--- config.mk ---
export PLATFORM = asap7
export DESIGN_NAME = dest_sequencer_flat
export DESIGN_NICKNAME = d
export VERILOG_FILES = /design/src/rtl/dest_sequencer_if.sv /design/src/rtl/dest_sequencer.sv /design/src/flat_wrapper.sv
export SDC_FILE = /design/constraint.sdc
export NUM_CORES = 1
export LEC_CHECK = 0
export CAP_MARGIN = 20
export CORE_ASPECT_RATIO = 1.25
export CORE_MARGIN = 3
export CORE_UTILIZATION = 68
export CORNER = BC
export DETAILED_ROUTE_END_ITERATION = 6
export DONT_BUFFER_PORTS = 1
export PLACE_DENSITY = 0.86
export SYNTH_ARGS = -nofsm -noshare
export SYNTH_HDL_FRONTEND = slang
export SYNTH_SLANG_ARGS = --single-unit
export TNS_END_PERCENT = 30
--- constraint.sdc ---
# times in ps, capacitances in fF
create_clock -name clk -period 710 [get_ports clk]
set_clock_uncertainty 15 [all_clocks]
set_input_delay 106.5 -clock clk [delete_from_list [all_inputs] [get_ports clk]]
set_output_delay 106.5 -clock clk [all_outputs]
set_load 3 [all_outputs]
--- src/rtl/dest_sequencer_if.sv ---
// Order-in / destination-out bundle of the destination sequencer.
// Ports:
//   rx_data, rx_valid   order byte and its one-cycle strobe
//   abort               synchronous flush of the current order
//   dest_x, dest_y      current destination coordinates
//   dest_valid          destination presented
//   dest_ready          planner accepts destination
//   dest_count          entries remaining, including the presented one
//   busy                sequencer is scanning or issuing
//   order_done          pulse after the last destination is accepted
//   order_empty         pulse when a completed order selects nothing
//   rx_drop             pulse when a byte arrives while busy
interface dest_sequencer_if #(
   parameter int unsigned N_LOC   = 6,
   parameter int unsigned COORD_W = 8
);
   localparam int unsigned CNT_W = $clog2(N_LOC + 1);

   logic [7:0]         rx_data;
   logic               rx_valid;
   logic               abort;
   logic [COORD_W-1:0] dest_x;
   logic [COORD_W-1:0] dest_y;
   logic               dest_valid;
   logic               dest_ready;
   logic [CNT_W-1:0]   dest_count;
   logic               busy;
   logic               order_done;
   logic               order_empty;
   logic               rx_drop;

   // sequencer side
   modport master (
      input  rx_data, rx_valid, abort, dest_ready,
      output dest_x, dest_y, dest_valid, dest_count,
             busy, order_done, order_empty, rx_drop
   );

   // order source / path planner side
   modport slave (
      output rx_data, rx_valid, abort, dest_ready,
      input  dest_x, dest_y, dest_valid, dest_count,
             busy, order_done, order_empty, rx_drop
   );
endinterface

--- src/rtl/dest_sequencer.sv ---
// Destination sequencer: gathers order bits from UART bytes into a shelf
// mask, scans it MSB-first, buffers the coordinates of every selected shelf
// and hands them to the AGV path planner over valid/ready.
// Ports:
//   clk   system clock, rising edge
//   rst   asynchronous active-high reset
//   bus   dest_sequencer_if.master (order bytes in, destinations/status out)
module dest_sequencer #(
   parameter int unsigned N_LOC   = 6,
   parameter int unsigned COORD_W = 8,
   parameter logic [N_LOC*2*COORD_W-1:0] LOC_TABLE = 96'h3006_3022_3052_9056_9082_90a6
) (
   input  logic             clk,
   input  logic             rst,
   dest_sequencer_if.master bus
);
   localparam int unsigned NBYTES  = N_LOC / 2;
   localparam int unsigned CNT_W   = $clog2(N_LOC + 1);
   localparam int unsigned ENTRY_W = 2 * COORD_W;
   localparam int unsigned BCNT_W  = (NBYTES > 1) ? $clog2(NBYTES) : 1;

   localparam logic [1:0] S_COLLECT = 2'd0;
   localparam logic [1:0] S_SCAN    = 2'd1;
   localparam logic [1:0] S_ISSUE   = 2'd2;

   logic [1:0]         state, state_nxt;
   logic [N_LOC-1:0]   mask, mask_nxt;
   logic [BCNT_W-1:0]  bcnt, bcnt_nxt;
   logic [CNT_W-1:0]   idx, idx_nxt;
   logic [CNT_W-1:0]   wr_ptr, wr_nxt;
   logic [CNT_W-1:0]   rd_ptr, rd_nxt;
   logic [CNT_W-1:0]   count, count_nxt;
   logic [ENTRY_W-1:0] list [N_LOC];
   logic [ENTRY_W-1:0] list_nxt [N_LOC];

   logic               scan_bit;
   logic [ENTRY_W-1:0] scan_entry;
   logic [ENTRY_W-1:0] head_entry;

   logic               valid_q, valid_nxt;
   logic [COORD_W-1:0] x_q, x_nxt, y_q, y_nxt;
   logic [CNT_W-1:0]   dcnt_q, dcnt_nxt;
   logic               busy_q, busy_nxt;
   logic               done_q, done_nxt;
   logic               empty_q, empty_nxt;
   logic               drop_q, drop_nxt;

   // only bits 4 and 0 of each byte carry order information
   logic unused_rx_bits;
   assign unused_rx_bits = ^{bus.rx_data[7:5], bus.rx_data[3:1]};

   // state and output registers
   always_ff @(posedge clk or posedge rst) begin
      if (rst) begin
         state   <= S_COLLECT;
         mask    <= '0;
         bcnt    <= '0;
         idx     <= '0;
         wr_ptr  <= '0;
         rd_ptr  <= '0;
         count   <= '0;
         for (int k = 0; k < N_LOC; k++) list[k] <= '0;
         valid_q <= 1'b0;
         x_q     <= '0;
         y_q     <= '0;
         dcnt_q  <= '0;
         busy_q  <= 1'b0;
         done_q  <= 1'b0;
         empty_q <= 1'b0;
         drop_q  <= 1'b0;
      end else begin
         state   <= state_nxt;
         mask    <= mask_nxt;
         bcnt    <= bcnt_nxt;
         idx     <= idx_nxt;
         wr_ptr  <= wr_nxt;
         rd_ptr  <= rd_nxt;
         count   <= count_nxt;
         list    <= list_nxt;
         valid_q <= valid_nxt;
         x_q     <= x_nxt;
         y_q     <= y_nxt;
         dcnt_q  <= dcnt_nxt;
         busy_q  <= busy_nxt;
         done_q  <= done_nxt;
         empty_q <= empty_nxt;
         drop_q  <= drop_nxt;
      end
   end

   // next-state and next-output logic
   always_comb begin
      state_nxt = state;
      mask_nxt  = mask;
      bcnt_nxt  = bcnt;
      idx_nxt   = idx;
      wr_nxt    = wr_ptr;
      rd_nxt    = rd_ptr;
      count_nxt = count;
      list_nxt  = list;
      done_nxt  = 1'b0;
      empty_nxt = 1'b0;
      drop_nxt  = 1'b0;

      // mask bit and table entry under the scan index
      scan_bit   = 1'b0;
      scan_entry = '0;
      for (int k = 0; k < N_LOC; k++) begin
         if (idx == CNT_W'(k)) begin
            scan_bit   = mask[k];
            scan_entry = LOC_TABLE[k*ENTRY_W +: ENTRY_W];
         end
      end

      if (bus.abort) begin
         // flush wins over everything; a same-cycle byte vanishes silently
         state_nxt = S_COLLECT;
         mask_nxt  = '0;
         bcnt_nxt  = '0;
         idx_nxt   = '0;
         wr_nxt    = '0;
         rd_nxt    = '0;
         count_nxt = '0;
      end else begin
         drop_nxt = bus.rx_valid && (state != S_COLLECT);
         case (state)
            S_COLLECT: begin
               if (bus.rx_valid) begin
                  for (int b = 0; b < NBYTES; b++) begin
                     if (bcnt == BCNT_W'(b)) begin
                        mask_nxt[N_LOC-1-2*b] = bus.rx_data[4];
                        mask_nxt[N_LOC-2-2*b] = bus.rx_data[0];
                     end
                  end
                  if (bcnt == BCNT_W'(NBYTES - 1)) begin
                     bcnt_nxt  = '0;
                     state_nxt = S_SCAN;
                     idx_nxt   = CNT_W'(N_LOC - 1);
                  end else begin
                     bcnt_nxt = bcnt + BCNT_W'(1);
                  end
               end
            end
            S_SCAN: begin
               if (scan_bit) begin
                  for (int j = 0; j < N_LOC; j++)
                     if (wr_ptr == CNT_W'(j)) list_nxt[j] = scan_entry;
                  wr_nxt    = wr_ptr + CNT_W'(1);
                  count_nxt = count + CNT_W'(1);
               end
               if (idx == '0) begin
                  if (count_nxt == '0) begin
                     empty_nxt = 1'b1;
                     state_nxt = S_COLLECT;
                     mask_nxt  = '0;
                  end else begin
                     state_nxt = S_ISSUE;
                     rd_nxt    = '0;
                  end
               end else begin
                  idx_nxt = idx - CNT_W'(1);
               end
            end
            S_ISSUE: begin
               if (valid_q && bus.dest_ready) begin
                  if (rd_ptr + CNT_W'(1) == count) begin
                     done_nxt  = 1'b1;
                     state_nxt = S_COLLECT;
                     mask_nxt  = '0;
                     wr_nxt    = '0;
                     rd_nxt    = '0;
                     count_nxt = '0;
                  end else begin
                     rd_nxt = rd_ptr + CNT_W'(1);
                  end
               end
            end
            default: state_nxt = S_COLLECT;
         endcase
      end

      // outputs follow the next state so they line up with it after the edge
      head_entry = '0;
      for (int k = 0; k < N_LOC; k++)
         if (rd_nxt == CNT_W'(k)) head_entry = list_nxt[k];

      valid_nxt = (state_nxt == S_ISSUE);
      x_nxt     = valid_nxt ? head_entry[COORD_W-1:0] : '0;
      y_nxt     = valid_nxt ? head_entry[ENTRY_W-1:COORD_W] : '0;
      dcnt_nxt  = valid_nxt ? (count_nxt - rd_nxt) : '0;
      busy_nxt  = (state_nxt != S_COLLECT);
   end

   assign bus.dest_valid  = valid_q;
   assign bus.dest_x      = x_q;
   assign bus.dest_y      = y_q;
   assign bus.dest_count  = dcnt_q;
   assign bus.busy        = busy_q;
   assign bus.order_done  = done_q;
   assign bus.order_empty = empty_q;
   assign bus.rx_drop     = drop_q;
endmodule

--- src/flat_wrapper.sv ---
// flat-port wrapper written by rule: the top's interface ports become plain ports
module dest_sequencer_flat 
#(
   parameter int unsigned N_LOC   = 6,
   parameter int unsigned COORD_W = 8,
   parameter logic [N_LOC*2*COORD_W-1:0] LOC_TABLE = 96'h3006_3022_3052_9056_9082_90a6
)
  (clk, rst, bus_rx_data, bus_rx_valid, bus_abort, bus_dest_ready, bus_dest_x, bus_dest_y, bus_dest_valid, bus_dest_count, bus_busy, bus_order_done, bus_order_empty, bus_rx_drop);
  dest_sequencer_if #(.N_LOC(N_LOC), .COORD_W(COORD_W)) bus_i ();
  input  logic clk;
  input  logic rst;
  input wire logic [$bits(bus_i.rx_data)-1:0] bus_rx_data;
  input wire logic [$bits(bus_i.rx_valid)-1:0] bus_rx_valid;
  input wire logic [$bits(bus_i.abort)-1:0] bus_abort;
  input wire logic [$bits(bus_i.dest_ready)-1:0] bus_dest_ready;
  output wire logic [$bits(bus_i.dest_x)-1:0] bus_dest_x;
  output wire logic [$bits(bus_i.dest_y)-1:0] bus_dest_y;
  output wire logic [$bits(bus_i.dest_valid)-1:0] bus_dest_valid;
  output wire logic [$bits(bus_i.dest_count)-1:0] bus_dest_count;
  output wire logic [$bits(bus_i.busy)-1:0] bus_busy;
  output wire logic [$bits(bus_i.order_done)-1:0] bus_order_done;
  output wire logic [$bits(bus_i.order_empty)-1:0] bus_order_empty;
  output wire logic [$bits(bus_i.rx_drop)-1:0] bus_rx_drop;
  assign bus_i.rx_data = bus_rx_data;
  assign bus_i.rx_valid = bus_rx_valid;
  assign bus_i.abort = bus_abort;
  assign bus_i.dest_ready = bus_dest_ready;
  assign bus_dest_x = bus_i.dest_x;
  assign bus_dest_y = bus_i.dest_y;
  assign bus_dest_valid = bus_i.dest_valid;
  assign bus_dest_count = bus_i.dest_count;
  assign bus_busy = bus_i.busy;
  assign bus_order_done = bus_i.order_done;
  assign bus_order_empty = bus_i.order_empty;
  assign bus_rx_drop = bus_i.rx_drop;
  dest_sequencer #(.N_LOC(N_LOC), .COORD_W(COORD_W), .LOC_TABLE(LOC_TABLE)) u_core (.clk(clk), .rst(rst), .bus(bus_i));
endmodule
==> flow_summary.ini, run 1 <==
[run_status]
status = finished, final reports clean

[clock_tree]
cts-hold-fix-buffers = 0
clock_sinks = 141
ctsHtreeMaxLevel = 4
clk_path_buf_depth = 2
skew_pair_late_insertion_delay_ps = 62
cts.root.buffer_cell = BUFx4
postCtsResizedCells = 0
clkSlewWorstSetupHoldPaths_ps = 12
numCtsBuffers = 17
postCtsSetupBuffers = 0
tritoncts = built

[critical_path]
critPathMostFrequentCell = AO21x1
path_cells = INVx1, OR4x1, AND3x2, AO21x1, AO21x1, OAI21x1, NOR3x1, AO32x1, OA31x2
path_max_fanout = 16
worst_path_max_delay_cell = DFFASRHQNx1
reg2reg_from = u_core.idx[2]$_DFFE_PP0P_
cp_slowest_stage_delay_ps = 67
timing.critical_path.from_type = flip-flop
path_class = flip-flop to flip-flop
timing.critical_path.buf_inv = 1
worst_ep_arrival_time_ps = 420
critPathLaunch = u_core.idx[2]$_DFFE_PP0P_
critPathRequiredTime_ps = 750
cpLargestDelayFamily = compound AO/OA/AOI/OAI gates
worstSetupEndpointType = flip-flop
rrSetupSlack_ps = 331

[grt]
pin_count_of_the_biggest_net_entering_global_routing = 54
grt-ovfl-total = 0
via_count_of_the_first_global_routing_pass = 5811
grt_pass1_wl_mm = 3.05
grtUsageTotal_pct = 7.03

[power_and_ir_drop]
power.ir.vdd_worst_v = 0.00337
power_density_of_the_placed_cells_mw_per_mm2 = 7760
leakage_nw = 52.9
total_power_uw = 853

[sta]
postLayoutSetupSlackWorst_ps = 331
maxSlewViolCount = 0
setup-tns-final_ps = 0
timing.slew.headroom_pct = 57.3
grt_setup_unrepaired = no
tightestPinTransition_ps = 137
maxClockFrequency_mhz = 2640
fin_hold_ws_ps = 21.2
final-setup-viol-count = 0
finalHoldViolations = 0
final_period_minus_worst_setup_slack_ps = 379
layout_worst_path_cycle_share_pct = 53.4

[route]
m3_wirelength_mm = 1.02
route.detailed.vias_per_inst = 7.52
vias_after_detailed_routing = 6380
detail_routed_net_length_per_standard_cell_um = 2.25
dr.pass1.iters = 4
totalWireLength_mm = 1.91
antenna_violating_nets_post_route = 0
post-route-drc-count = 0
wirelength_m2_um = 610
dr.first_iter.drc_count = 214
route.m4.wl_um = 255

[die]
num_io_pins = 37
die_area_um2 = 326
die-height_um = 19.5
coreArea_um2 = 139
initial_core_util_pct = 71.0
chipWidth_um = 16.8
standard_cell_rows = 48

[synthesis]
ys.warnings.count = 1
syn-mean-instance-area_um2 = 0.160
cell_count_after_synthesis = 616
seq_total_area_yosys_pct = 54.3
syn_area_um2 = 98.4
post_synth_num_cell_types = 40
ys_ff_latch = 141

[placed_design]
place_worst_setup_slack_ps = 337
gpl.final_weighted_congestion = 0.582
portBuffers = 0
hpwl_mm = 1.31

[worst_hold_path]
worst_hold_path_type = flip-flop to flip-flop
hold_path.startpoint = u_core.list[28]$_DFF_PP0_

[finish]
fillCellCount = 630
flow.area_growth_from_synthesis_pct = 11.7
diodes = 0
finish.net_count = 752
share_of_post_route_cells_with_drive_strength_above_1_pct = 20.9

[flow_run]
cap_violations = 0
power breakdown:
| group | internal, mW | switching (mW) | leakage [nW] |
|---|---|---|---|
| logic | 0.0953 | 0.122 | 32.1 |
| clock network | 0.154 | 0.134 | 4.41 |
| registers | 0.313 | 0.0347 | 16.4 |
cells in the mapped netlist (all sizes together):
master | number | area (µm²)
NOR3 | 2 | 0.452
AOI221 | 1 | 0.204
AO222 | 12 | 2.10
AO22 | 2 | 0.262
OR2 | 8 | 0.700
XOR2 | 1 | 0.160
OR3 | 14 | 1.22
INV | 56 | 2.52
OR4 | 7 | 0.714
OAI21 | 14 | 1.63
AO21 | 48 | 4.21
BUF | 38 | 3.12
DFFASRHQN | 141 | 53.5
MAJ | 1 | 0.131
TIEHI | 1 | 0.0437
OA31 | 1 | 0.219
AO221 | 20 | 2.92
AND5 | 2 | 0.233
AND2 | 24 | 2.16
AO31 | 1 | 0.233
OA21 | 54 | 5.51
AOI211 | 2 | 0.350
AND3 | 19 | 1.68
AO32 | 7 | 0.816
NAND2 | 44 | 3.85
NOR2 | 67 | 5.92
XNOR2 | 7 | 1.14
OA211 | 6 | 0.700
AOI21 | 9 | 1.05
AND4 | 7 | 0.714
final cells by class:
type	count	area, µm²	share of cell area [%]
flip-flops and latches	141	53.5	48.6
multi-input cells	380	39.3	35.7
tie cells	141	6.17	5.61
clock buffers	19	3.62	3.29
well taps	96	2.80	2.55
inverters	56	2.55	2.32
clock inverters	13	1.71	1.55
repair buffers	2	0.408	0.371
cell usage in the layout (no fill, tap or decap), types with 16 or more instances in the layout:
cell / count
TIEHIx1: 141
AND3x1: 18
OA21x2: 54
NOR2x1: 66
INVx1: 51
BUFx10: 16
AO21x1: 47
AO221x1: 20
DFFASRHQNx1: 141
AND2x2: 23
NAND2x1: 44
logic make-up (layout without fill, tap and decap cells):
group | after synthesis | after routing | share of synthesized area, %
adder cells (fa/ha/maj) | 1 | 1 | 0.133
flip-flops | 141 | 141 | 54.3
AO/OA/AOI/OAI | 177 | 177 | 20.5
other | 1 | 141 | 0.0444
AND/OR/NAND/NOR | 194 | 194 | 17.9
XOR/XNOR | 8 | 8 | 1.32
buffers and inverters | 94 | 90 | 5.73
through the flow:
stage / std cells / area, µm² / utilization, %
after floorplan: 756 / 105 / -
after global placement: 815 / 104 / 75.3
after detailed placement: 816 / 105 / 75.5
after CTS: 848 / 110 / 79.4
after global routing: 848 / 110 / 79.4
final: 848 / 110 / 79.4
sequential cells by signal (all words and copies together) (netlist names), 2 cells and up:
name                   flops
u_core.bcnt                2
u_core.rd_ptr              3
u_core.mask                6
u_core.wr_ptr              3
u_core.list               96
u_core.bus.dest_count      3
u_core.bus.dest_y          8
u_core.bus.dest_x          8
u_core.idx                 3
u_core.count               3
u_core.state               2
worst register-to-register path: stages (launching register included):
cell         delay, ps
DFFASRHQNx1         67
INVx1               28
OR4x1               33
AND3x2              21
AO21x1              34
AO21x1              28
OAI21x1             31
NOR3x1              56
AO32x1              43
OA31x2              18
worst paths after layout:
path                            cells past startpoint                             end
worst max-delay path                                9  u_core.bus.dest_x[7]$_DFF_PP0_
worst min-delay path                                1       u_core.list[28]$_DFF_PP0_
worst max register to register                      9  u_core.bus.dest_x[7]$_DFF_PP0_
worst min register to register                      1       u_core.list[28]$_DFF_PP0_
max in group asynchronous                           3      u_core.rd_ptr[1]$_DFF_PP0_
min in group asynchronous                           1       u_core.list[81]$_DFF_PP0_
routing by layer:
layer	vias up	share of wire [%]	global-route usage [%]
M1	2217	-	-
M2	3552	32	15.7
M3	572	53	14.8
M4	37	13	2.43
M5	2	1.1	1.11
M6	0	0	0
M7	-	0	0
Power figures use the tool's default switching activity.
==> inputs of run 2 (changes only) <==
--- a/config.mk
+++ b/config.mk
@@ -8,11 +8,11 @@
 export CAP_MARGIN = 20
 export CORE_ASPECT_RATIO = 1.25
 export CORE_MARGIN = 3
-export CORE_UTILIZATION = 68
+export CORE_UTILIZATION = 63
 export CORNER = BC
 export DETAILED_ROUTE_END_ITERATION = 6
 export DONT_BUFFER_PORTS = 1
-export PLACE_DENSITY = 0.86
+export PLACE_DENSITY = 0.8
 export SYNTH_ARGS = -nofsm -noshare
 export SYNTH_HDL_FRONTEND = slang
 export SYNTH_SLANG_ARGS = --single-unit
==> constraint.sdc (replaced) <==
# times in ps, capacitances in fF
create_clock -name clk -period 350 [get_ports clk]
set_clock_uncertainty 15 [all_clocks]
set_input_delay 52.5 -clock clk [delete_from_list [all_inputs] [get_ports clk]]
set_output_delay 52.5 -clock clk [all_outputs]
set_load 3 [all_outputs]
==> run 2 against run 1 <==
  * Cell area up 2.6%
  * Register-to-register slack worse by 320 ps
  * Clock power up 120%
  * Sequential share of layout area down 1.2 points
  * Setup slack worse by 320 ps
  * Critical path depth up 2
  * Non-clock buffer count up 34
  * Sequential power up 100%
  * Total power up 110%
  * First-iteration DRC count down 0.47%
  * Die area up 5.3%
  * Largest cell class unchanged
  * Largest power group unchanged
==> flow_summary.ini, run 2 (synthesized netlist as in run 1, its figures left out) <==
[run_status]
status = finished, final reports clean

[die]
num_io_pins = 37
die-height_um = 20.0
coreArea_um2 = 150
initial_core_util_pct = 65.5
standard_cell_rows = 50
die_area_um2 = 343
chipWidth_um = 17.2

[grt]
via_count_of_the_first_global_routing_pass = 5960
grtUsageTotal_pct = 6.94
grt_pass1_wl_mm = 3.13
pin_count_of_the_biggest_net_entering_global_routing = 59
grt-ovfl-total = 0

[sta]
final-setup-viol-count = 0
layout_worst_path_cycle_share_pct = 97.0
grt_setup_unrepaired = no
setup-tns-final_ps = 0
fin_hold_ws_ps = 1.97
postLayoutSetupSlackWorst_ps = 10.5
finalHoldViolations = 0
final_period_minus_worst_setup_slack_ps = 340
maxSlewViolCount = 0
maxClockFrequency_mhz = 2950
tightestPinTransition_ps = 146
timing.slew.headroom_pct = 54.4

[critical_path]
critPathRequiredTime_ps = 391
timing.critical_path.from_type = flip-flop
path_max_fanout = 13
worst_ep_arrival_time_ps = 380
worstSetupEndpointType = flip-flop
path_class = flip-flop to flip-flop

[power_and_ir_drop]
power_density_of_the_placed_cells_mw_per_mm2 = 15900
leakage_nw = 56.3
power.ir.vdd_worst_v = 0.00839
total_power_mw = 1.80

[placed_design]
place_worst_setup_slack_ps = 19.3
dpl-instance-area_um2 = 107
portBuffers = 0
gpl.final_weighted_congestion = 0.576
hpwl_mm = 1.36

[clock_tree]
skew_pair_late_insertion_delay_ps = 63
tritoncts = built
clock_sinks = 141
clkSlewWorstSetupHoldPaths_ps = 12
ctsHtreeMaxLevel = 4
numCtsBuffers = 17
clk_path_buf_depth = 2
cts.root.buffer_cell = BUFx4
postCtsSetupBuffers = 0

[finish]
finish.net_count = 786
largest_register_ffs = 96
flow.area_growth_from_synthesis_pct = 14.6
layout.cells.most_common_list = DFFASRHQNx1, TIEHIx1, NOR2x1
share_of_post_route_cells_with_drive_strength_above_1_pct = 24.2
max_flop_register = u_core.list
area_of_all_placed_cells_without_fillers_um2 = 113
diodes = 0

[route]
route.detailed.vias_per_inst = 7.35
m3_wirelength_mm = 1.04
route.m4.wl_um = 250
detail_routed_net_length_per_standard_cell_um = 2.22
wirelength_m2_um = 623
antenna_violating_nets_post_route = 0
totalWireLength_mm = 1.97
dr.pass1.iters = 4
post-route-drc-count = 0
vias_after_detailed_routing = 6502
dr.first_iter.drc_count = 213

[flow_run]
cap_violations = 0

[worst_hold_path]
worst_hold_path_type = input pin to async pin
run 2: cell types whose count changed in the layout (fill, tap and decap cells not counted), sizes merged:
cell     before  now
BUF          21   61
INV          67   62
CKINVDC       2    0
run 2: final timing paths:
check | startpoint | depth (start not counted) | end | slack (ps)
max in group asynchronous | rst | 3 | u_core.list[57]$_DFF_PP0_ | 220
hold reg to reg | u_core.list[44]$_DFF_PP0_ | 1 | u_core.list[44]$_DFF_PP0_ | 21
hold / removal | rst | 2 | u_core.list[49]$_DFF_PP0_ | 2
setup / recovery | u_core.idx[0]$_DFFE_PP0P_ | 11 | u_core.bus.dest_x[3]$_DFF_PP0_ | 10
setup reg to reg | u_core.idx[0]$_DFFE_PP0P_ | 11 | u_core.bus.dest_x[3]$_DFF_PP0_ | 10
min in group clk | bus_rx_valid | 2 | u_core.bcnt[1]$_DFFE_PP0P_ | 2
run 2: where the power goes:
part	internal [mW]	leakage, nW	switching [mW]	total (mW)
registers	0.636	16.4	0.0643	0.700
clock network	0.390	4.94	0.243	0.633
logic	0.205	35.0	0.258	0.463
total	1.23	56.3	0.566	1.80
run 2: what timing repair did:
item | 4_1_cts | 5_1_grt
setup endpoints to repair | 0 | 0
gates resized for setup | 0 | 0
hold endpoints to repair | 69 | 4
hold buffers | 8 | 4
run 2: critical path, cell delays in order, from the launching register on:
cell and delay, ps:
DFFASRHQNx1 62, AND2x4 25, OA211x2 29, NOR2x2 17, AO21x1 28, BUFx3 21
AO21x1 13, AND2x2 23, INVx2 9, AND2x2 30, AO222x2 37, OA21x2 17
run 2: metrics by stage:
stage / cells / utilization (%)
2_1_floorplan: 756 / -
3_3_place_gp: 842 / 71.0
3_5_place_dp: 842 / 71.0
4_1_cts: 881 / 74.9
5_1_grt: 885 / 75.1
6_report: 885 / 75.1
run 2: metal layers:
layer | GRT usage [%] | vias up | part of all wire [%]
M6 | 0 | 0 | 0
M4 | 2.19 | 60 | 13
M5 | 1.95 | 0 | 2.6
M2 | 14.9 | 3628 | 32
M7 | 0 | - | 0
M3 | 14.6 | 530 | 53
M1 | - | 2284 | -
run 2: cell type report:
| type | instances | area [µm²] |
|---|---|---|
| Multi-Input combinational cell | 380 | 39.3 |
| Sequential cell | 141 | 53.5 |
| Clock buffer | 25 | 4.80 |
| Clock inverter | 6 | 0.554 |
| Timing Repair Buffer | 36 | 3.09 |
| Tie cell | 141 | 6.17 |
| Tap cell | 100 | 2.92 |
| Inverter | 56 | 2.55 |
| Fill cell | 731 | 37.4 |
